$ cat src/rtl/gcd_controller.sv
// gcd_controller: control FSM for an 8-bit subtractive-Euclid GCD datapath.
//
// The controller loads operands A and B into register-file slots 0 and 1.
// It reads both back through the datapath, compares them internally and
// subtracts the smaller from the larger. It repeats until the operands are
// equal or one of them is zero. It then routes the surviving slot to the
// datapath output for one cycle, pulsing done.
//
// Ports:
//   clk     in   1   system clock, rising edge
//   reset   in   1   asynchronous, active-high reset
//   start   in   1   begin operation (sampled only in IDLE)
//   status  in   8   datapath shifter output (combinational feedback)
//   cw      out  16  datapath control word
//                    {input_en, WE, WA[1:0], RAE, RAA[1:0], RBE, RBA[1:0],
//                     alu_sel[2:0], sh[1:0], output_en}
//   req_a   out  1   environment must present operand A on datapath din
//   req_b   out  1   environment must present operand B on datapath din
//   busy    out  1   high in every state except IDLE
//   done    out  1   one-cycle pulse; datapath dout valid in that cycle
//   err     out  1   both-zero operands or iteration overflow (registered)
module gcd_controller #(
  parameter int unsigned MAX_ITER = 255
) (
  input  logic        clk,
  input  logic        reset,
  input  logic        start,
  input  logic [7:0]  status,
  output logic [15:0] cw,
  output logic        req_a,
  output logic        req_b,
  output logic        busy,
  output logic        done,
  output logic        err
);

  localparam logic [2:0] ALU_PASS   = 3'b000;
  localparam logic [2:0] ALU_SUB    = 3'b001;
  localparam logic [1:0] SH_NONE    = 2'b00;
  localparam logic [7:0] MAX_ITER_C = 8'(MAX_ITER);

  typedef enum logic [3:0] {
    S_IDLE   = 4'd0,
    S_LOAD_A = 4'd1,
    S_LOAD_B = 4'd2,
    S_RD_A   = 4'd3,
    S_RD_B   = 4'd4,
    S_CMP    = 4'd5,
    S_SUB_AB = 4'd6,
    S_SUB_BA = 4'd7,
    S_OUT    = 4'd8
  } state_t;

  state_t     state_q, state_d;
  logic [7:0] opa_q, opa_d;
  logic [7:0] opb_q, opb_d;
  logic [7:0] iter_q, iter_d;
  logic       err_q, err_d;
  logic       sel_q, sel_d;  // register-file slot read out in OUT

  // Assemble a control word from its individual fields.
  function automatic logic [15:0] pack_cw(
    input logic       in_en,
    input logic       we,
    input logic [1:0] wa,
    input logic       rae,
    input logic [1:0] raa,
    input logic       rbe,
    input logic [1:0] rba,
    input logic [2:0] alu,
    input logic [1:0] sh,
    input logic       out_en
  );
    return {in_en, we, wa, rae, raa, rbe, rba, alu, sh, out_en};
  endfunction

  // State and datapath-shadow registers with asynchronous reset.
  always_ff @(posedge clk or posedge reset) begin
    if (reset) begin
      state_q <= S_IDLE;
      opa_q   <= 8'h00;
      opb_q   <= 8'h00;
      iter_q  <= 8'h00;
      err_q   <= 1'b0;
      sel_q   <= 1'b0;
    end else begin
      state_q <= state_d;
      opa_q   <= opa_d;
      opb_q   <= opb_d;
      iter_q  <= iter_d;
      err_q   <= err_d;
      sel_q   <= sel_d;
    end
  end

  // Next-state logic and register updates.
  always_comb begin
    state_d = state_q;
    opa_d   = opa_q;
    opb_d   = opb_q;
    iter_d  = iter_q;
    err_d   = err_q;
    sel_d   = sel_q;
    case (state_q)
      S_IDLE: begin
        if (start) begin
          state_d = S_LOAD_A;
          iter_d  = 8'h00;
          err_d   = 1'b0;
        end else begin
          state_d = S_IDLE;
        end
      end
      S_LOAD_A: state_d = S_LOAD_B;
      S_LOAD_B: state_d = S_RD_A;
      S_RD_A: begin
        opa_d   = status;
        state_d = S_RD_B;
      end
      S_RD_B: begin
        opb_d   = status;
        state_d = S_CMP;
      end
      S_CMP: begin
        // Exits are checked before the subtract decision so that a zero
        // operand never enters the subtract loop.
        if ((opa_q == 8'h00) && (opb_q == 8'h00)) begin
          err_d   = 1'b1;
          sel_d   = 1'b0;
          state_d = S_OUT;
        end else if (opb_q == 8'h00) begin
          sel_d   = 1'b0;
          state_d = S_OUT;
        end else if (opa_q == 8'h00) begin
          sel_d   = 1'b1;
          state_d = S_OUT;
        end else if (opa_q == opb_q) begin
          sel_d   = 1'b0;
          state_d = S_OUT;
        end else if (iter_q == MAX_ITER_C) begin
          err_d   = 1'b1;
          sel_d   = 1'b0;
          state_d = S_OUT;
        end else if (opa_q > opb_q) begin
          state_d = S_SUB_AB;
        end else begin
          state_d = S_SUB_BA;
        end
      end
      S_SUB_AB, S_SUB_BA: begin
        iter_d  = iter_q + 8'd1;
        state_d = S_RD_A;
      end
      S_OUT:   state_d = S_IDLE;
      default: state_d = S_IDLE;
    endcase
  end

  // Moore output decode from the registered state.
  always_comb begin
    cw    = 16'h0000;
    req_a = 1'b0;
    req_b = 1'b0;
    busy  = 1'b1;
    done  = 1'b0;
    case (state_q)
      S_IDLE: busy = 1'b0;
      S_LOAD_A: begin
        cw    = pack_cw(1'b1, 1'b1, 2'd0, 1'b0, 2'd0, 1'b0, 2'd0, ALU_PASS, SH_NONE, 1'b0);
        req_a = 1'b1;
      end
      S_LOAD_B: begin
        cw    = pack_cw(1'b1, 1'b1, 2'd1, 1'b0, 2'd0, 1'b0, 2'd0, ALU_PASS, SH_NONE, 1'b0);
        req_b = 1'b1;
      end
      S_RD_A:   cw = pack_cw(1'b0, 1'b0, 2'd0, 1'b1, 2'd0, 1'b0, 2'd0, ALU_PASS, SH_NONE, 1'b0);
      S_RD_B:   cw = pack_cw(1'b0, 1'b0, 2'd0, 1'b1, 2'd1, 1'b0, 2'd0, ALU_PASS, SH_NONE, 1'b0);
      S_CMP:    cw = 16'h0000;
      // Larger operand on port A, result written back over the larger one.
      S_SUB_AB: cw = pack_cw(1'b0, 1'b1, 2'd0, 1'b1, 2'd0, 1'b1, 2'd1, ALU_SUB, SH_NONE, 1'b0);
      S_SUB_BA: cw = pack_cw(1'b0, 1'b1, 2'd1, 1'b1, 2'd1, 1'b1, 2'd0, ALU_SUB, SH_NONE, 1'b0);
      S_OUT: begin
        cw   = pack_cw(1'b0, 1'b0, 2'd0, 1'b1, {1'b0, sel_q}, 1'b0, 2'd0, ALU_PASS, SH_NONE, 1'b1);
        done = 1'b1;
      end
      default: begin
        cw   = 16'h0000;
        busy = 1'b0;
      end
    endcase
  end

  assign err = err_q;

endmodule
$ cat config.mk
export PLATFORM = ihp-sg13g2
export DESIGN_NAME = gcd_controller
export DESIGN_NICKNAME = d
export VERILOG_FILES = /design/src/rtl/gcd_controller.sv
export SDC_FILE = /design/constraint.sdc
export NUM_CORES = 1
export LEC_CHECK = 0
export BUFFER_PORTS_ARGS = -buffer_cell sg13g2_buf_2
export CAP_MARGIN = 30
export CORE_ASPECT_RATIO = 0.5
export CORE_MARGIN = 20
export CORE_UTILIZATION = 29
export DETAILED_ROUTE_END_ITERATION = 16
export GPL_TIMING_DRIVEN = 0
export PLACE_DENSITY = 0.46
export SYNTH_ARGS = -nofsm -noshare
export SYNTH_HDL_FRONTEND = slang
export SYNTH_SLANG_ARGS = --single-unit
$ cat constraint.sdc
create_clock -name clk -period 1.3 [get_ports clk]
set_input_delay 0.065 -clock clk [delete_from_list [all_inputs] [get_ports clk]]
set_output_delay 0.065 -clock clk [all_outputs]
set_load 0.05 [all_outputs]
$ cat ihp-sg13g2_excerpts/config.mk
# From ihp-sg13g2/config.mk (excerpt)
# The design's config.mk overrides what is set with ?=.
export DONT_USE_CELLS += \
sg13g2_lgcp_1 \
sg13g2_sighold \
sg13g2_slgcp_1 \
sg13g2_dfrbp_2
export CORE_MARGIN ?= 17.5
export PLACE_DENSITY ?= 0.65
export MIN_ROUTING_LAYER    ?= Metal2
export MAX_ROUTING_LAYER    ?= Metal5
$ cat ihp-sg13g2_excerpts/tech.lef
# From ihp-sg13g2/lef/sg13g2_tech.lef (excerpt)
LAYER Metal1
  TYPE ROUTING ;
  DIRECTION HORIZONTAL ;
  PITCH 0.42 ;
  WIDTH 0.16 ;
END Metal1
LAYER Metal2
  TYPE ROUTING ;
  DIRECTION VERTICAL ;
  PITCH 0.48 ;
  WIDTH 0.20 ;
END Metal2
LAYER Metal3
  TYPE ROUTING ;
  DIRECTION HORIZONTAL ;
  PITCH 0.42 ;
  WIDTH 0.20 ;
END Metal3
LAYER Metal4
  TYPE ROUTING ;
  DIRECTION VERTICAL ;
  PITCH 0.48 ;
  WIDTH 0.20 ;
END Metal4
LAYER Metal5
  TYPE ROUTING ;
  DIRECTION HORIZONTAL ;
  PITCH 0.42 ;
  WIDTH 0.20 ;
END Metal5
# From ihp-sg13g2/lef/sg13g2_stdcell.lef (excerpt)
SITE CoreSite
  CLASS CORE ;
  SIZE 0.48 BY 3.78 ;
END CoreSite
$ cat ihp-sg13g2_excerpts/setRC.tcl
# From ihp-sg13g2/setRC.tcl (excerpt)
# Resistance in kohm and capacitance in pF, per um of wire. Final timing uses extracted values instead.
set_layer_rc -layer Metal2 -resistance 2.53519E-03 -capacitance 1.69121E-04
set_layer_rc -layer Metal3 -resistance 1.54329E-03 -capacitance 1.82832E-04
set_layer_rc -layer Metal4 -resistance 6.31424E-04 -capacitance 1.66454E-04
set_layer_rc -layer Metal5 -resistance 6.84051E-04 -capacitance 8.57431E-05
set_wire_rc -signal -resistance 2.07259E-03 -capacitance 1.73072E-04
set_wire_rc -clock -resistance 2.48603E-03 -capacitance 1.44812E-04
$ cat ihp-sg13g2_excerpts/cells.lib
/* An excerpt, not the whole library; the values are those that the flow read. Cells: for some kinds
   of gate, the type with the most total area after synthesis (run 1). Some cells of the worst setup
   path after synthesis (run 1) are included. Delay tables are given for some arcs of that path, cut
   to the rows and columns near its slews and loads. The other tables are samples, cut to their
   first index points. Everything else is left out. */
/* ihp-sg13g2/lib/sg13g2_stdcell_typ_1p20V_25C.lib */
library (sg13g2_stdcell_typ_1p20V_25C) {
  delay_model : table_lookup;
  capacitive_load_unit (1,pf);
  leakage_power_unit : "1pW";
  time_unit : "1ns";
  voltage_unit : "1V";
  input_threshold_pct_fall : 50;
  input_threshold_pct_rise : 50;
  nom_temperature : 25;
  nom_voltage : 1.2;
  output_threshold_pct_fall : 50;
  output_threshold_pct_rise : 50;
  slew_lower_threshold_pct_fall : 20;
  slew_lower_threshold_pct_rise : 20;
  slew_upper_threshold_pct_fall : 80;
  slew_upper_threshold_pct_rise : 80;
  operating_conditions (sg13g2_stdcell_typ_1p20V_25C) {
    process : 1;
    temperature : 25;
    voltage : 1.2;
  }
  lu_table_template (TIMING_DELAY_7x7ds1) {
    variable_1 : input_net_transition;
    variable_2 : total_output_net_capacitance;
  }
  power_lut_template (passive_POWER_7x1ds1) {
    variable_1 : input_transition_time;
  }
  cell (sg13g2_buf_1) {
    area : 7.2576;
    pin (X) {
      direction : "output";
      function : "A";
      timing () {
        related_pin : "A";
        timing_sense : positive_unate;
        timing_type : combinational;
        cell_fall (TIMING_DELAY_7x7ds1) {
          index_1 ("0.0186, 0.0966, 0.174");
          index_2 ("0.0234, 0.039");
          values ( \
            "0.107891, 0.142774", \
            "0.142136, 0.177085", \
            "0.163464, 0.198522" \
          );
        }
      }
    }
    pin (A) {
      direction : "input";
      capacitance : 0.00226339;
      rise_capacitance : 0.00229273;
      fall_capacitance : 0.00223405;
    }
  }
  cell (sg13g2_dfrbpq_1) {
    area : 48.9888;
    cell_leakage_power : 510.516;
    pin (Q) {
      direction : "output";
      function : "IQ";
      timing () {
        related_pin : "CLK";
        timing_sense : non_unate;
        timing_type : rising_edge;
        cell_fall (TIMING_DELAY_7x7ds1) {
          index_1 ("0.0186, 0.0966");
          index_2 ("0.001, 0.0234");
          values ( \
            "0.154285, 0.209118", \
            "0.191894, 0.246853" \
          );
        }
      }
    }
    pin (CLK) {
      direction : "input";
      capacitance : 0.00276968;
      rise_capacitance : 0.00296935;
      fall_capacitance : 0.00253673;
      internal_power () {
        rise_power (passive_POWER_7x1ds1) {
          index_1 ("0.0186, 0.0966, 0.174");
          values ( \
            "0.0110468, 0.0106605, 0.0106869" \
          );
        }
      }
    }
    pin (D) {
      direction : "input";
      capacitance : 0.00141962;
      rise_capacitance : 0.00140953;
      fall_capacitance : 0.00142972;
    }
    pin (RESET_B) {
      direction : "input";
      capacitance : 0.00508666;
      rise_capacitance : 0.00509659;
      fall_capacitance : 0.00507838;
    }
    ff (IQ,IQN) {
      clear : "RESET_B'";
      clocked_on : "CLK";
      next_state : "D";
    }
  }
  cell (sg13g2_inv_1) {
    area : 5.4432;
    pin (Y) {
      direction : "output";
      function : "!(A)";
      timing () {
        related_pin : "A";
        timing_sense : negative_unate;
        timing_type : combinational;
        cell_rise (TIMING_DELAY_7x7ds1) {
          index_1 ("0.0966, 0.174");
          index_2 ("0.0234, 0.039, 0.0648");
          values ( \
            "0.127379, 0.172342, 0.243951", \
            "0.16103, 0.211237, 0.285953" \
          );
        }
      }
    }
    pin (A) {
      direction : "input";
      capacitance : 0.00286745;
      rise_capacitance : 0.0029192;
      fall_capacitance : 0.00281571;
    }
  }
  cell (sg13g2_mux2_1) {
    area : 18.144;
    cell_leakage_power : 246.339;
    pin (X) {
      direction : "output";
      function : "(!S*A0)+(S*A1)";
    }
    pin (A0) {
      direction : "input";
      capacitance : 0.00278055;
      rise_capacitance : 0.00282301;
      fall_capacitance : 0.00273808;
    }
    pin (A1) {
      direction : "input";
      capacitance : 0.00288461;
      rise_capacitance : 0.0029269;
      fall_capacitance : 0.00284232;
    }
    pin (S) {
      direction : "input";
      capacitance : 0.00505031;
      rise_capacitance : 0.00509659;
      fall_capacitance : 0.00500403;
    }
  }
  cell (sg13g2_nor2_1) {
    area : 7.2576;
    pin (Y) {
      direction : "output";
      function : "!(A+B)";
      timing () {
        related_pin : "B";
        timing_sense : negative_unate;
        timing_type : combinational;
        cell_fall (TIMING_DELAY_7x7ds1) {
          index_1 ("0.6408, 1.263, 2.5074");
          index_2 ("0.001, 0.0234");
          values ( \
            "0.0873237, 0.280785", \
            "0.10902, 0.384406", \
            "0.131103, 0.515321" \
          );
        }
      }
    }
    pin (A) {
      direction : "input";
      capacitance : 0.00304068;
      rise_capacitance : 0.00301218;
      fall_capacitance : 0.00306918;
    }
    pin (B) {
      direction : "input";
      capacitance : 0.00291906;
      rise_capacitance : 0.00299277;
      fall_capacitance : 0.00284534;
    }
  }
  cell (sg13g2_nor4_1) {
    area : 10.8864;
    pin (Y) {
      direction : "output";
      function : "!(A+B+C+D)";
      timing () {
        related_pin : "A";
        timing_sense : negative_unate;
        timing_type : combinational;
        cell_rise (TIMING_DELAY_7x7ds1) {
          index_1 ("0.0186, 0.0966");
          index_2 ("0.039, 0.0648, 0.108");
          values ( \
            "0.56597, 0.868755, 1.37557", \
            "0.592505, 0.895954, 1.40331" \
          );
        }
      }
    }
    pin (A) {
      direction : "input";
      capacitance : 0.00298675;
      rise_capacitance : 0.0029524;
      fall_capacitance : 0.00302109;
    }
    pin (B) {
      direction : "input";
      capacitance : 0.003003;
      rise_capacitance : 0.00299387;
      fall_capacitance : 0.00301212;
    }
    pin (C) {
      direction : "input";
      capacitance : 0.00297233;
      rise_capacitance : 0.00298617;
      fall_capacitance : 0.00295848;
    }
    pin (D) {
      direction : "input";
      capacitance : 0.00283259;
      rise_capacitance : 0.00292446;
      fall_capacitance : 0.00274073;
    }
  }
  cell (sg13g2_o21ai_1) {
    area : 9.072;
    cell_leakage_power : 126.64;
    pin (Y) {
      direction : "output";
      function : "!((A1+A2)*B1)";
    }
    pin (A1) {
      direction : "input";
      capacitance : 0.00337155;
      rise_capacitance : 0.00346418;
      fall_capacitance : 0.00327892;
    }
    pin (A2) {
      direction : "input";
      capacitance : 0.0033406;
      rise_capacitance : 0.00352754;
      fall_capacitance : 0.00315366;
    }
    pin (B1) {
      direction : "input";
      capacitance : 0.00320963;
      rise_capacitance : 0.00329962;
      fall_capacitance : 0.00311964;
    }
  }
  cell (sg13g2_xor2_1) {
    area : 14.5152;
    cell_leakage_power : 184.817;
    pin (X) {
      direction : "output";
      function : "(A^B)";
    }
    pin (A) {
      direction : "input";
      capacitance : 0.00574527;
      rise_capacitance : 0.00581365;
      fall_capacitance : 0.00567688;
    }
    pin (B) {
      direction : "input";
      capacitance : 0.00513561;
      rise_capacitance : 0.00521677;
      fall_capacitance : 0.00505445;
    }
  }
}
### Word level (Yosys, flattened, before mapping)

Index checks and enable logic that the tools add are counted.

| operators by class | value |
|---|---|
| order comparisons | 1 |
| multiplexer cells | 27 |
| $add $sub $neg | 1 |
| eq/ne operators | 15 |
| reduce and logical (&&, ||, !) cells | 13 |

Operators with widths:

| operator | number |
|---|---|
| case mux 16 bit (7 select lines) | 1 |
| case mux 4 bit (6 select lines) | 1 |
| 2-to-1 mux 4 bit | 5 |
| 2-to-1 mux 1 bit | 17 |
| == test 4 x 3 -> 1 bit, second input constant | 4 |
| zero test 8 bit | 2 |
| case mux 8 bit (2 select lines) | 1 |
| != test 3 bit, second input constant | 4 |
| adder 8 x 1 -> 8 bit, second input constant | 1 |
| == test 4 x 2 -> 1 bit, second input constant | 2 |
| == test 8 bit | 1 |
| == test 8 bit, second input constant | 1 |
| > comparator 8 bit | 1 |
| 2-to-1 mux 8 bit | 1 |
| OR reduction 8 bit | 1 |
| AND reduction 6 bit | 1 |
| nonzero test 5 bit | 1 |
| == test 4 x 1 -> 1 bit, second input constant | 1 |
| == test 4 bit, second input constant | 1 |
| zero test 4 bit | 1 |
| AND reduction 2 bit | 2 |
| nonzero test 2 bit | 2 |
| OR reduction 3 bit | 1 |
| != test 2 bit, second input constant | 1 |
| other kinds (3) | 3 |

| word-level totals | value |
|---|---|
| output and inout port bits | 21 |
| word-level logic and storage cells | 63 |
| register bits | 30 |
| bits of input ports | 11 |

### Longest topological paths before layout

Gate-level depths: netlist (run 1).

| depth | value |
|---|---|
| depth after elaboration | 8 |
| depth in mapped cells | 7 |
| depth with buffers taken out | 5 |

### Worst setup path after synthesis (run 1)

Ideal clock, no wire load.

| path | value |
|---|---|
| kind | register to output |
| start point | reg state_q[0] |
| end point | out cw[15] |
| data arrival time | 1,374 ps |
| cell stages (with the launch flop) | 5 |
| path buffers | 1 |
| setup slack | -139 ps |
| cells stage by stage | dfrbpq_1 > buf_1 > nor4_1 > nor2_1 > inv_1 |

| between the ends | value |
|---|---|
| longest elaborated chain between the ends | 2 |
| elaborated cells on any way between the ends | 8 |
| classes of those cells | eq/ne (7); mux (1) |

Ends and longest elaborated chain:

| element | RTL line | text |
|---|---|---|
| from (decl) | 54 | `state_t state_q, state_d;` |
| from (signal assigned) | 87 | `state_q <= state_d;` |
| == test 4 bit, or another cell as far along | 166 | `case (state_q)` |
| case mux 16 bit (7 select lines) (*) | 166 |  |
| to (decl) | 29 | `output logic [15:0] cw,` |

Mark *: on every way between the ends. The rest lies on a longest branch, timed or not.

### Worst setup path after layout (run 1)

| path | value |
|---|---|
| start point | reg iter_q[1] |
| end point | reg sel_q |

| between the ends | value |
|---|---|
| longest elaborated chain between the ends | 3 |

Ends and longest elaborated chain:

| element | RTL line | text |
|---|---|---|
| from (decl) | 57 | `logic [7:0] iter_q, iter_d;` |
| from (signal assigned) | 90 | `iter_q <= iter_d;` |
| == test 8 bit | 140 | `end else if (iter_q == MAX_ITER_C) begin` |
| nonzero test 5 bit (no source line) | n/a |  |
| AND reduction 2 bit (no source line) | n/a |  |
| to (signal assigned) | 92 | `sel_q <= sel_d;` |
| to (decl) | 59 | `logic sel_q, sel_d;` |

No other way between the ends.
A chain may end at the register's enable or synchronous reset.

### Cells and area after synthesis (run 1), for the excerpt's cell types

Instances and area:

| cell type | number | area (um^2) |
|---|---|---|
| dfrbpq_1 | 30 | 1,469.7 |
| mux2_1 | 16 | 290.3 |
| o21ai_1 | 17 | 154.2 |
| xor2_1 | 9 | 130.6 |
| nor2_1 | 14 | 101.6 |
| buf_1 | 13 | 94.3 |
| nor4_1 | 5 | 54.4 |
| inv_1 | 9 | 49.0 |
| types not in the excerpt (23) | 80 | 831.0 |
| all cells | 193 | 3,175.2 |

### Worst setup path after synthesis (run 1), arc by arc

Ideal clock, no wire load.

| launch | value |
|---|---|
| kind | register to output |
| launch clock arrival | 0.0000 ns |

Arcs:

| cell type | pins | edges | slew at the input (ns) | output load (pF) | cell delay (ns) | arrival at the output (ns) |
|---|---|---|---|---|---|---|
| dfrbpq_1 | CLK to Q | rise to fall | 0.0000 | 0.0075 | 0.1613 | 0.1613 |
| buf_1 | A to X | fall to fall | 0.0332 | 0.0283 | 0.1252 | 0.2865 |
| nor4_1 | A to Y | fall to rise | 0.0944 | 0.0530 | 0.7563 | 1.0428 |
| nor2_1 | B to Y | rise to fall | 0.9168 | 0.0028 | 0.1156 | 1.1584 |
| inv_1 | A to Y | fall to rise | 0.1216 | 0.0500 | 0.2158 | 1.3742 |

| at the end point | value |
|---|---|
| data arrival time | 1.3742 ns |
| data required time | 1.2350 ns |
| setup slack | -0.1392 ns |

==> impl_metrics.sql, run 1 <==
INSERT INTO impl_metrics (metric_group, metric, value, unit) VALUES
('status', 'outcome', 'finished clean', ''),
('route', 'metal4_length', '10', 'um'),
('logic_synthesis', 'yosys.area.top_type', 'dfrbpq_1', ''),
('sta', 'max-slew-margin-rel', '89.2', '%'),
('worst_setup_path', 'critPathSlowestCell', 'dfrbpq_1', ''),
('sta', 'drv_fanout', '0', ''),
('power_and_ir_drop', 'power.static_leakage', '410', 'nW'),
('worst_setup_path', 'crit_path_max_fanout', '6', ''),
('global_route', 'grt_start_max_net_pins', '9', ''),
('floorplan', 'num_io_pins', '32', ''),
('route', 'num_vias', '1391', ''),
('route', 'routed_wirelength', '5910', 'um'),
('min_path', 'hold_path_depth', '2', ''),
('clock_tree', 'clk_pin_slew_worst_paths', '20', 'ps'),
('sta', 'max_clock_freq', '825', 'MHz'),
('placement', 'placer_s_final_routability_congestion_estimate', '0.513', ''),
('logic_synthesis', 'synth_area_leaders', 'dfrbpq_1 46%, mux2_1 9.1%, o21ai_1 4.9%', ''),
('final_layout', 'area_growth', '21.0', '%'),
('logic_synthesis', 'synth_cell_types', '31', ''),
('worst_setup_path', 'ff2ff_path_depth', '7', ''),
('final_layout', 'num_antenna_cells', '0', ''),
('final_layout', 'nFillCells', '627', ''),
('sta', 'report.final.hold_viol_count', '0', ''),
('worst_setup_path', 'cp_class', 'reg2reg', ''),
('worst_setup_path', 'timing.reg2reg.setup_slack', '90', 'ps'),
('route', 'drc_errors', '0', ''),
('floorplan', 'die_w', '188', 'um'),
('clock_tree', 'cts_tree', 'built', ''),
('placement', 'placed_cell_area', '3530', 'um2'),
('sta', 'setup-violations-final', '0', ''),
('final_layout', 'finalNetCount', '260', ''),
('final_layout', 'final_common_cell', 'dfrbpq_1', ''),
('logic_synthesis', 'ys_seq_area_share', '46.3', '%'),
('floorplan', 'rows', '18', ''),
('clock_tree', 'worst_skew_pair.late_latency', '170', 'ps'),
('worst_setup_path', 'cp_cell_sequence', 'and4_1, buf_4, and4_2, a221oi_1, buf_1, a21oi_2, o21ai_1', ''),
('placement', 'detailed_place_hpwl', '4630', 'um'),
('flow_run', 'max_cap_viol_count', '0', ''),
('sta', 'setup_total_negative_slack', '0', 'ps'),
('route', 'drt-metal2-wl', '3090', 'um'),
('sta', 'finalMaxSlewViolations', '0', ''),
('global_route', 'first_global_vias', '1544', ''),
('global_route', 'grt_antenna_before_repair', '0', ''),
('clock_tree', 'clock_sink_count', '30', ''),
('floorplan', 'initial_utilization', '31.7', '%'),
('route', 'detailedRoute.firstIterationViolations', '51', ''),
('logic_synthesis', 'ys_warn_count', '1', ''),
('power_and_ir_drop', 'ir_worst_vdd', '13.7', 'mV'),
('min_path', 'worstHoldEndpoint', 'opa_q[2]', ''),
('route', 'antenna_left', '0', ''),
('worst_setup_path', 'timing.critical_path.to_type', 'flop', ''),
('floorplan', 'core-area', '10000', 'um2'),
('clock_tree', 'cell_at_the_root_of_the_clock_tree', 'buf_8', ''),
('global_route', 'global_route_usage_over_all_layers', '3.98', '%'),
('power_and_ir_drop', 'report.power.total', '4.62', 'mW'),
('floorplan', 'die_area', '21400', 'um2'),
('route', 'metal3WireLength', '2800', 'um'),
('placement', 'port_buffers', '24', ''),
('route', 'via_per_inst', '5.59', ''),
('worst_setup_path', 'worstReg2RegStart', 'iter_q[1]', ''),
('route', 'drtPass1Iterations', '4', ''),
('sta', 'final_min_period_over_clock_period', '93.3', '%'),
('floorplan', 'die_h', '114', 'um'),
('worst_setup_path', 'crit_path_arrival_time', '1260', 'ps'),
('route', 'drt-wirelength-per-cell', '23.7', 'um'),
('placement', 'number_of_instances_in_the_placed_design', '235', ''),
('final_layout', 'final-instance-count-excl-fill', '249', ''),
('worst_setup_path', 'crit_family', 'simple AND/OR/NAND/NOR gates', ''),
('logic_synthesis', 'syn_inst', '193', ''),
('logic_synthesis', 'yosys.area.top_type_share', '46.3', '%'),
('sta', 'finalClockSkew', '2.38', 'ps');
sequential cells by signal, indices dropped and copies added, names as in the netlist:
name     flops
iter_q       8
opa_q        8
opb_q        8
state_q      4
err          1
sel_q        1
how the worst max path moves through the flow:
stage / from / depth (start not counted) / slack [ps] / end
6_report: iter_q[1] / 7 / 90 / sel_q
5_1_grt: state_q[2] / 7 / -20 / opb_q[7]
4_1_cts: state_q[1] / 9 / 2 / cw[8]
3_5_place_dp: state_q[1] / 9 / -120 / iter_q[6]
3_3_place_gp: iter_q[1] / 6 / 100 / state_q[2]
2_1_floorplan: state_q[1] / 7 / 160 / iter_q[6]
Yosys cell counts:
master,number
a21o_1,4
a21oi_1,7
a21oi_2,1
a221oi_1,2
a22oi_1,1
and2_1,3
and3_1,1
and4_1,1
and4_2,1
buf_1,13
buf_4,4
buf_8,1
dfrbpq_1,30
inv_1,9
mux2_1,16
nand2_1,13
nand2b_1,8
nand3_1,8
nand4_1,2
nor2_1,14
nor2_2,1
nor2b_1,11
nor2b_2,1
nor3_1,4
nor4_1,5
nor4_2,2
o21ai_1,17
or2_1,1
tielo,1
xnor2_1,2
xor2_1,9
cell families (layout without fill, tap and decap cells):
group                  after synthesis  after routing  synth area share, %
AND/OR/NAND/NOR                     76             76                 22.1
buffers and inverters               27             77                 7.09
other                                1              7                0.229
flip-flops                          30             30                 46.3
multiplexers                        16             16                 9.14
AO/OA/AOI/OAI                       32             32                 10.2
XOR/XNOR                            11             11                 5.03
power by group:
part           internal, mW  total (mW)  switching (mW)
Sequential             1.77        2.03           0.263
Combinational         0.843        1.82           0.975
Clock                 0.511       0.772           0.260
layout make-up:
class	count	area (um2)	area share (%)
Multi-Input combinational cell	135	1490	38.7
Sequential cell	30	1470	38.3
Timing Repair Buffer	39	379	9.87
Clock buffer	9	212	5.53
Buffer	18	176	4.58
Inverter	9	54.4	1.42
Tie cell	7	50.8	1.32
Clock inverter	2	10.9	0.283
through the flow:
stage	hold slack (ps)	utilization [%]	setup slack [ps]
6_report	96.9	38.3	87.2
5_1_grt	85.5	38.3	-18.3
4_1_cts	82.0	37.7	2.19
3_5_place_dp	264	35.3	-120
3_3_place_gp	262	34.4	95.2
2_1_floorplan	194	-	157
timing repair:
item,4_1_cts,5_1_grt
setup endpoints to repair,24,10
pin swaps,0,2
resized for setup,9,7
setup buffers,0,3
hold buffers,0,0
cloned,0,0
layer usage:
layer	vias up	GRT usage, %	share of wire, %
Metal1	779	-	-
Metal2	608	9.54	52
Metal3	4	6.76	47
Metal4	0	0	0.17
Metal5	-	0	0
(Power assumes the default switching activity.)
==> inputs of run 2 (changes only) <==
--- a/config.mk
+++ b/config.mk
@@ -12,7 +12,7 @@
 export CORE_UTILIZATION = 29
 export DETAILED_ROUTE_END_ITERATION = 16
 export GPL_TIMING_DRIVEN = 0
-export PLACE_DENSITY = 0.46
+export PLACE_DENSITY = 0.45
 export SYNTH_ARGS = -nofsm -noshare
 export SYNTH_HDL_FRONTEND = slang
 export SYNTH_SLANG_ARGS = --single-unit
==> run 2 against run 1 <==
  * Cell area about the same
  * Total power is 0.58% higher
  * Clock power rose by 1%
  * Largest power group unchanged
  * Highest routed layer unchanged
==> impl_metrics.sql, run 2 (same netlist as run 1, synthesis figures left out) <==
INSERT INTO impl_metrics (metric_group, metric, value, unit) VALUES
('sta', 'tightest_slew', '274', 'ps'),
('final_layout', 'final_common_cell', 'dfrbpq_1', ''),
('worst_setup_path', 'capturing_instance_or_port_of_the_critical_path', 'iter_q[6]', ''),
('placement', 'placer_s_final_routability_congestion_estimate', '0.529', ''),
('power_and_ir_drop', 'p_per_area', '1210', 'nW/um2'),
('global_route', 'grt_remaining_overflow', '0', ''),
('clock_tree', 'h-tree-depth', '3', ''),
('sta', 'final_min_period_over_clock_period', '93.5', '%'),
('sta', 'finalMaxSlewViolations', '0', ''),
('clock_tree', 'clk_pin_slew_worst_paths', '20', 'ps'),
('power_and_ir_drop', 'clock_group_share_of_total_power', '16.8', '%'),
('final_layout', 'area_growth', '20.9', '%'),
('worst_setup_path', 'cp_data_required_time', '1350', 'ps'),
('final_layout', 'finalNetCount', '260', ''),
('clock_tree', 'cell_at_the_root_of_the_clock_tree', 'buf_8', ''),
('floorplan', 'die_w', '188', 'um'),
('sta', 'max-slew-margin-rel', '89.1', '%'),
('final_layout', 'nFillCells', '635', ''),
('sta', 'final_period_minus_worst_setup_slack', '1220', 'ps'),
('power_and_ir_drop', 'netSwitchingFraction', '32.8', '%'),
('worst_setup_path', 'worstReg2RegStart', 'state_q[2]', ''),
('worst_setup_path', 'cp-startpoint', 'state_q[2]', ''),
('worst_setup_path', 'cp_cell_sequence', 'buf_8, buf_2, nor2_2, nand3_1, and2_1, buf_1, a21o_1, a21o_1', ''),
('worst_setup_path', 'crit_family', 'buffers and inverters', ''),
('placement', 'number_of_instances_in_the_placed_design', '235', ''),
('global_route', 'first_global_vias', '1540', ''),
('worst_setup_path', 'cp.buffers_inverters', '3', ''),
('sta', 'grt_setup_unrepaired', 'yes', ''),
('sta', 'drv_fanout', '0', ''),
('placement', 'detailedPlace.worstSlack', '-124', 'ps'),
('global_route', 'grt-busiest-layer', 'Metal2', ''),
('placement', 'detailed_place_hpwl', '4670', 'um'),
('placement', 'port_buffers', '24', ''),
('final_layout', 'layout.cells.most_common_list', '30 x dfrbpq_1, 27 x buf_2, 21 x buf_1, 17 x o21ai_1, 16 x mux2_1', ''),
('final_layout', 'num_antenna_cells', '0', ''),
('worst_setup_path', 'crit_path_max_fanout', '8', ''),
('final_layout', 'reg_top3', 'iter_q x8, opa_q x8, opb_q x8', ''),
('power_and_ir_drop', 'netSwitchingPower', '1.52', 'mW'),
('worst_setup_path', 'rr_endpoint', 'iter_q[6]', ''),
('floorplan', 'die_h', '114', 'um'),
('clock_tree', 'cts_max_path_buffers', '2', ''),
('floorplan', 'num_io_pins', '32', ''),
('sta', 'max_clock_freq', '822', 'MHz'),
('route', 'detailedRoute.firstIterationViolations', '58', ''),
('floorplan', 'core-area', '10000', 'um2'),
('route', 'drt-wirelength-per-cell', '24.3', 'um'),
('flow_run', 'max_cap_viol_count', '0', ''),
('worst_setup_path', 'timing.critical_path.to_type', 'flop', ''),
('worst_setup_path', 'critPathSlowestCell', 'dfrbpq_1', ''),
('global_route', 'grt_util_metal3', '7.00', '%'),
('worst_setup_path', 'worst-path-stages', '8', ''),
('route', 'drtPass1Iterations', '4', ''),
('worst_setup_path', 'timing.critical_path.mode_cell', 'a21o_1', ''),
('clock_tree', 'cts_tree', 'built', ''),
('global_route', 'grtUsagemetal2', '9.54', '%'),
('global_route', 'grt_start_max_net_pins', '9', ''),
('status', 'outcome', 'finished clean', ''),
('clock_tree', 'cts-buffers-inserted', '9', ''),
('worst_setup_path', 'crit_path_arrival_time', '1270', 'ps'),
('min_path', 'worstHoldPathType', 'in2reg', ''),
('worst_setup_path', 'critical_path.max_stage_delay', '180', 'ps'),
('worst_setup_path', 'ff2ff_path_depth', '8', ''),
('power_and_ir_drop', 'power.static_leakage', '408', 'nW'),
('global_route', 'global_route_usage_over_all_layers', '4.05', '%'),
('sta', 'report.final.hold_viol_count', '0', ''),
('route', 'routed_wirelength', '6050', 'um'),
('power_and_ir_drop', 'ir_worst_vdd', '15.5', 'mV'),
('sta', 'finalClockSkew', '2.44', 'ps'),
('worst_setup_path', 'cp_class', 'reg2reg', ''),
('route', 'antenna_left', '0', ''),
('route', 'drc_errors', '0', ''),
('worst_setup_path', 'critical_path.startpoint_type', 'flop', ''),
('route', 'num_vias', '1428', ''),
('floorplan', 'rows', '18', ''),
('sta', 'postLayoutSetupSlackWorst', '83.9', 'ps'),
('final_layout', 'share_of_post_route_cells_with_drive_strength_above_1', '22.5', '%'),
('power_and_ir_drop', 'power_report.internal_total', '3.12', 'mW'),
('floorplan', 'n_tap_cell', '0', ''),
('floorplan', 'initial_utilization', '31.7', '%'),
('sta', 'final.hold.worst_slack', '93.7', 'ps'),
('final_layout', 'share_of_the_core_filled_with_cells', '38.3', '%'),
('global_route', 'global_route_wire_length_before_repair', '9540', 'um'),
('floorplan', 'die_area', '21400', 'um2'),
('route', 'via_per_inst', '5.73', ''),
('final_layout', 'final-instance-count-excl-fill', '249', ''),
('sta', 'setup-violations-final', '0', ''),
('power_and_ir_drop', 'seq_power_share', '43.8', '%'),
('clock_tree', 'worst_skew_pair.late_latency', '170', 'ps'),
('global_route', 'gr-usage-metal4', '0', '%'),
('power_and_ir_drop', 'pwr-share-comb', '39.4', '%'),
('worst_setup_path', 'timing.reg2reg.setup_slack', '80', 'ps'),
('clock_tree', 'clock_sink_count', '30', ''),
('global_route', 'grt_antenna_before_repair', '0', '');
run 2: cell count changes in the layout (fill, tap and decap cells not counted):
| cell | change |
|---|---|
| buf_4 | +1 |
| buf_8 | -1 |
| nand2_1 | -1 |
| nand2_2 | +1 |
| nor2b_1 | -1 |
| nor2b_2 | +1 |
run 2: metrics by stage:
step | cell area (um2) | total power [mW] | TNS, ps
2_1_floorplan | 3230 | 3.35 | 0
3_3_place_gp | 3450 | 3.75 | 0
3_5_place_dp | 3530 | 3.82 | -793
4_1_cts | 3780 | 4.64 | 0
5_1_grt | 3840 | 4.91 | -15.4
6_report | 3840 | 4.65 | 0
run 2: worst reg2reg max path: cells and delay by family, from the launching register on:
family	cells	stage delay, ps
flops	1	180
compound gates	2	250
simple gates	3	340
buf+inv	3	340
run 2: timing repair:
action / 4_1_cts / 5_1_grt
hold buffers: 0 / 0
setup endpoints to repair: 23 / 21
pin swaps: 1 / 1
gates resized for setup: 9 / 8
setup buffers: 0 / 3
run 2: how the worst min path moves through the flow:
stage,startpoint,end,slack (ps),cells past startpoint
after floorplan,status[0],opa_q[0],190,1
after global placement,status[6],opa_q[6],260,2
after detailed placement,status[3],opa_q[3],260,2
after CTS,status[6],opb_q[6],80,2
after global routing,status[3],opa_q[3],80,2
final,status[3],opa_q[3],90,2
run 2: power groups by stage:
stage	Combinational [mW]	Clock (mW)	Sequential [mW]
2_1_floorplan	1.38	0	1.98
3_3_place_gp	1.71	0	2.05
3_5_place_dp	1.76	0	2.05
4_1_cts	1.80	0.802	2.04
5_1_grt	1.99	0.838	2.08
6_report	1.83	0.781	2.03
run 2: area by class of cell:
class | count | area [um2] | area share (%)
Sequential cell | 30 | 1470 | 38.3
Clock buffer | 9 | 212 | 5.53
Multi-Input combinational cell | 135 | 1500 | 38.9
Buffer | 18 | 176 | 4.58
Tie cell | 7 | 50.8 | 1.32
Timing Repair Buffer | 39 | 370 | 9.64
Inverter | 9 | 54.4 | 1.42
Clock inverter | 2 | 10.9 | 0.284
run 2: per-layer routing:
metal | share of wire [%] | wire, um | up-vias
Metal4 | 0.13 | 8 | 0
Metal2 | 53 | 3200 | 643
Metal5 | 0 | 0 | -
Metal1 | - | - | 779
Metal3 | 47 | 2840 | 6
==> inputs of run 3 (changes only) <==
--- a/config.mk
+++ b/config.mk
@@ -7,9 +7,9 @@
 export LEC_CHECK = 0
 export BUFFER_PORTS_ARGS = -buffer_cell sg13g2_buf_2
 export CAP_MARGIN = 30
-export CORE_ASPECT_RATIO = 0.5
 export CORE_MARGIN = 20
 export CORE_UTILIZATION = 29
+export CTS_CLUSTER_SIZE = 5
 export DETAILED_ROUTE_END_ITERATION = 16
 export GPL_TIMING_DRIVEN = 0
 export PLACE_DENSITY = 0.45
==> run 3 against run 2 <==
  * Combinational power is essentially flat
  * Via count decreased by 0.91%
  * Clock power fell by 40%
  * First-iteration DRC count up 8.6%
  * Largest power group unchanged
==> impl_metrics.sql, run 3 (same netlist as run 1, synthesis figures left out) <==
INSERT INTO impl_metrics (metric_group, metric, value, unit) VALUES
('power_and_ir_drop', 'power.static_leakage', '418', 'nW'),
('worst_setup_path', 'crit_path_max_fanout', '8', ''),
('clock_tree', 'cts.hold.buffers_added', '0', ''),
('sta', 'max_clock_freq', '835', 'MHz'),
('floorplan', 'num_io_pins', '32', ''),
('clock_tree', 'clock_sink_count', '30', ''),
('worst_setup_path', 'cp-startpoint', 'state_q[2]', ''),
('placement', 'port_buffers', '24', ''),
('final_layout', 'nFillCells', '686', ''),
('global_route', 'global_route_usage_over_all_layers', '3.99', '%'),
('worst_setup_path', 'crit_path_arrival_time', '1300', 'ps'),
('floorplan', 'rows', '26', ''),
('sta', 'grt_setup_unrepaired', 'no', ''),
('worst_setup_path', 'cp_class', 'reg2reg', ''),
('sta', 'finalMaxSlewViolations', '0', ''),
('floorplan', 'n_tap_cell', '0', ''),
('floorplan', 'die_w', '145', 'um'),
('clock_tree', 'cell_at_the_root_of_the_clock_tree', 'buf_4', ''),
('clock_tree', 'cts_max_path_buffers', '2', ''),
('route', 'top_layer', 'Metal4', ''),
('worst_setup_path', 'timing.reg2reg.setup_slack', '100', 'ps'),
('route', 'metal4_length', '46', 'um'),
('final_layout', 'reg_top3', 'iter_q x8, opa_q x8, opb_q x8', ''),
('global_route', 'grt_start_max_net_pins', '9', ''),
('sta', 'drv_fanout', '0', ''),
('worst_setup_path', 'cp.buffers_inverters', '3', ''),
('worst_setup_path', 'critPathSlowestCell', 'dfrbpq_1', ''),
('route', 'drc_errors', '0', ''),
('clock_tree', 'worst_skew_pair.late_latency', '220', 'ps'),
('route', 'detailedRoute.firstIterationViolations', '63', ''),
('worst_setup_path', 'timing.critical_path.to_type', 'flop', ''),
('placement', 'detailed_place_hpwl', '4540', 'um'),
('worst_setup_path', 'crit_family', 'buffers and inverters', ''),
('power_and_ir_drop', 'p_per_area', '1160', 'nW/um2'),
('sta', 'finalClockSkew', '3.12', 'ps'),
('sta', 'max-slew-margin-rel', '90.2', '%'),
('worst_setup_path', 'worstReg2RegStart', 'state_q[2]', ''),
('route', 'metal3WireLength', '2810', 'um'),
('route', 'drt-wirelength-per-cell', '23.8', 'um'),
('final_layout', 'share_of_post_route_cells_with_drive_strength_above_1', '23.9', '%'),
('worst_setup_path', 'timing.critical_path.mode_cell', 'a21o_1', ''),
('global_route', 'global_route_wire_length_before_repair', '9270', 'um'),
('final_layout', 'num_antenna_cells', '0', ''),
('worst_setup_path', 'rr_endpoint', 'iter_q[6]', ''),
('clock_tree', 'cts-buffers-inserted', '9', ''),
('flow_run', 'max_cap_viol_count', '0', ''),
('sta', 'tightest_slew', '245', 'ps'),
('worst_setup_path', 'ff2ff_path_depth', '8', ''),
('clock_tree', 'h-tree-depth', '3', ''),
('final_layout', 'layout.area.seq', '1470', 'um2'),
('final_layout', 'postLayoutCellArea', '3760', 'um2'),
('final_layout', 'layout.cells.most_common_list', '29 x buf_2, 29 x dfrbpq_1, 18 x buf_1, 17 x o21ai_1, 16 x mux2_1', ''),
('global_route', 'grt_antenna_before_repair', '0', ''),
('min_path', 'worstHoldPathType', 'in2reg', ''),
('route', 'via_per_inst', '5.73', ''),
('placement', 'placed_cell_area', '3530', 'um2'),
('final_layout', 'multi_input_area', '1500', 'um2'),
('worst_setup_path', 'critical_path.max_stage_delay', '180', 'ps'),
('worst_setup_path', 'worst-path-stages', '8', ''),
('sta', 'setup-violations-final', '0', ''),
('global_route', 'first_global_vias', '1518', ''),
('route', 'num_vias', '1415', ''),
('floorplan', 'initial_utilization', '31.0', '%'),
('sta', 'final_min_period_over_clock_period', '92.1', '%'),
('worst_setup_path', 'cp_cell_sequence', 'buf_8, buf_2, nor2_2, nand3_1, and2_1, buf_1, a21o_1, a21o_1', ''),
('placement', 'placer_s_final_routability_congestion_estimate', '0.500', ''),
('final_layout', 'finalNetCount', '258', ''),
('worst_setup_path', 'capturing_instance_or_port_of_the_critical_path', 'iter_q[6]', ''),
('final_layout', 'final-instance-count-excl-fill', '247', ''),
('floorplan', 'die_h', '145', 'um'),
('sta', 'report.final.hold_viol_count', '0', ''),
('placement', 'number_of_instances_in_the_placed_design', '235', ''),
('floorplan', 'die_area', '20900', 'um2'),
('clock_tree', 'cts_tree', 'built', ''),
('route', 'antenna_left', '0', ''),
('route', 'drtPass1Iterations', '4', ''),
('route', 'drt-metal2-wl', '3010', 'um'),
('worst_setup_path', 'cp_data_required_time', '1410', 'ps'),
('sta', 'final_period_minus_worst_setup_slack', '1200', 'ps'),
('route', 'routed_wirelength', '5870', 'um'),
('clock_tree', 'clk_pin_slew_worst_paths', '40', 'ps'),
('power_and_ir_drop', 'ir_worst_vdd', '5.47', 'mV'),
('status', 'outcome', 'finished clean', ''),
('final_layout', 'area_growth', '18.5', '%'),
('floorplan', 'core-area', '10200', 'um2'),
('global_route', 'grt_remaining_overflow', '0', ''),
('worst_setup_path', 'critical_path.startpoint_type', 'flop', '');
## run 3: layout make-up
cell class	count	share of cell area [%]
Multi-Input combinational cell	135	39.8
Sequential cell	30	39.1
Timing Repair Buffer	37	9.79
Buffer	18	4.73
Clock buffer	9	3.47
Inverter	9	1.45
Tie cell	7	1.35
Clock inverter	2	0.289
## run 3: power breakdown
group          internal (mW)  switching, mW
combinational          0.867          0.975
clock                  0.257          0.213
sequential              1.77          0.275
## run 3: metrics by stage
stage               hold WS, ps  setup slack, ps  utilization [%]  power, mW  setup TNS (ps)
global route               19.0             3.69             36.8       4.61               0
floorplan                   194              157                -       3.35               0
CTS                        27.4             6.52             36.3       4.33               0
detailed placement          263             -127             34.5       3.80            -794
finish                     39.2              102             36.8       4.36               0
global placement            261              122             33.7       3.77               0
## run 3: metal layers
layer,track usage [%],vias to the layer above
Metal2,9.47,635
Metal3,6.78,6
Metal4,0,0
Metal5,0,-
Metal1,-,774
## run 3: how the worst min path moves through the flow
| stage | startpoint | endpoint | slack (ps) | cells after the start |
|---|---|---|---|---|
| 2_1_floorplan | status[0] | opa_q[0] | 190 | 1 |
| 3_3_place_gp | status[7] | opa_q[7] | 260 | 2 |
| 3_5_place_dp | status[6] | opa_q[6] | 260 | 2 |
| 4_1_cts | status[5] | opb_q[5] | 30 | 2 |
| 5_1_grt | status[4] | opb_q[4] | 20 | 2 |
| 6_report | status[6] | opa_q[6] | 40 | 2 |
## run 3: what timing repair did
item / CTS / global route
gates cloned: 0 / 0
setup buffers: 0 / 1
gates resized for setup: 12 / 9
pin swaps: 0 / 1
hold endpoints to repair: 0 / 0
setup endpoints to repair: 22 / 22
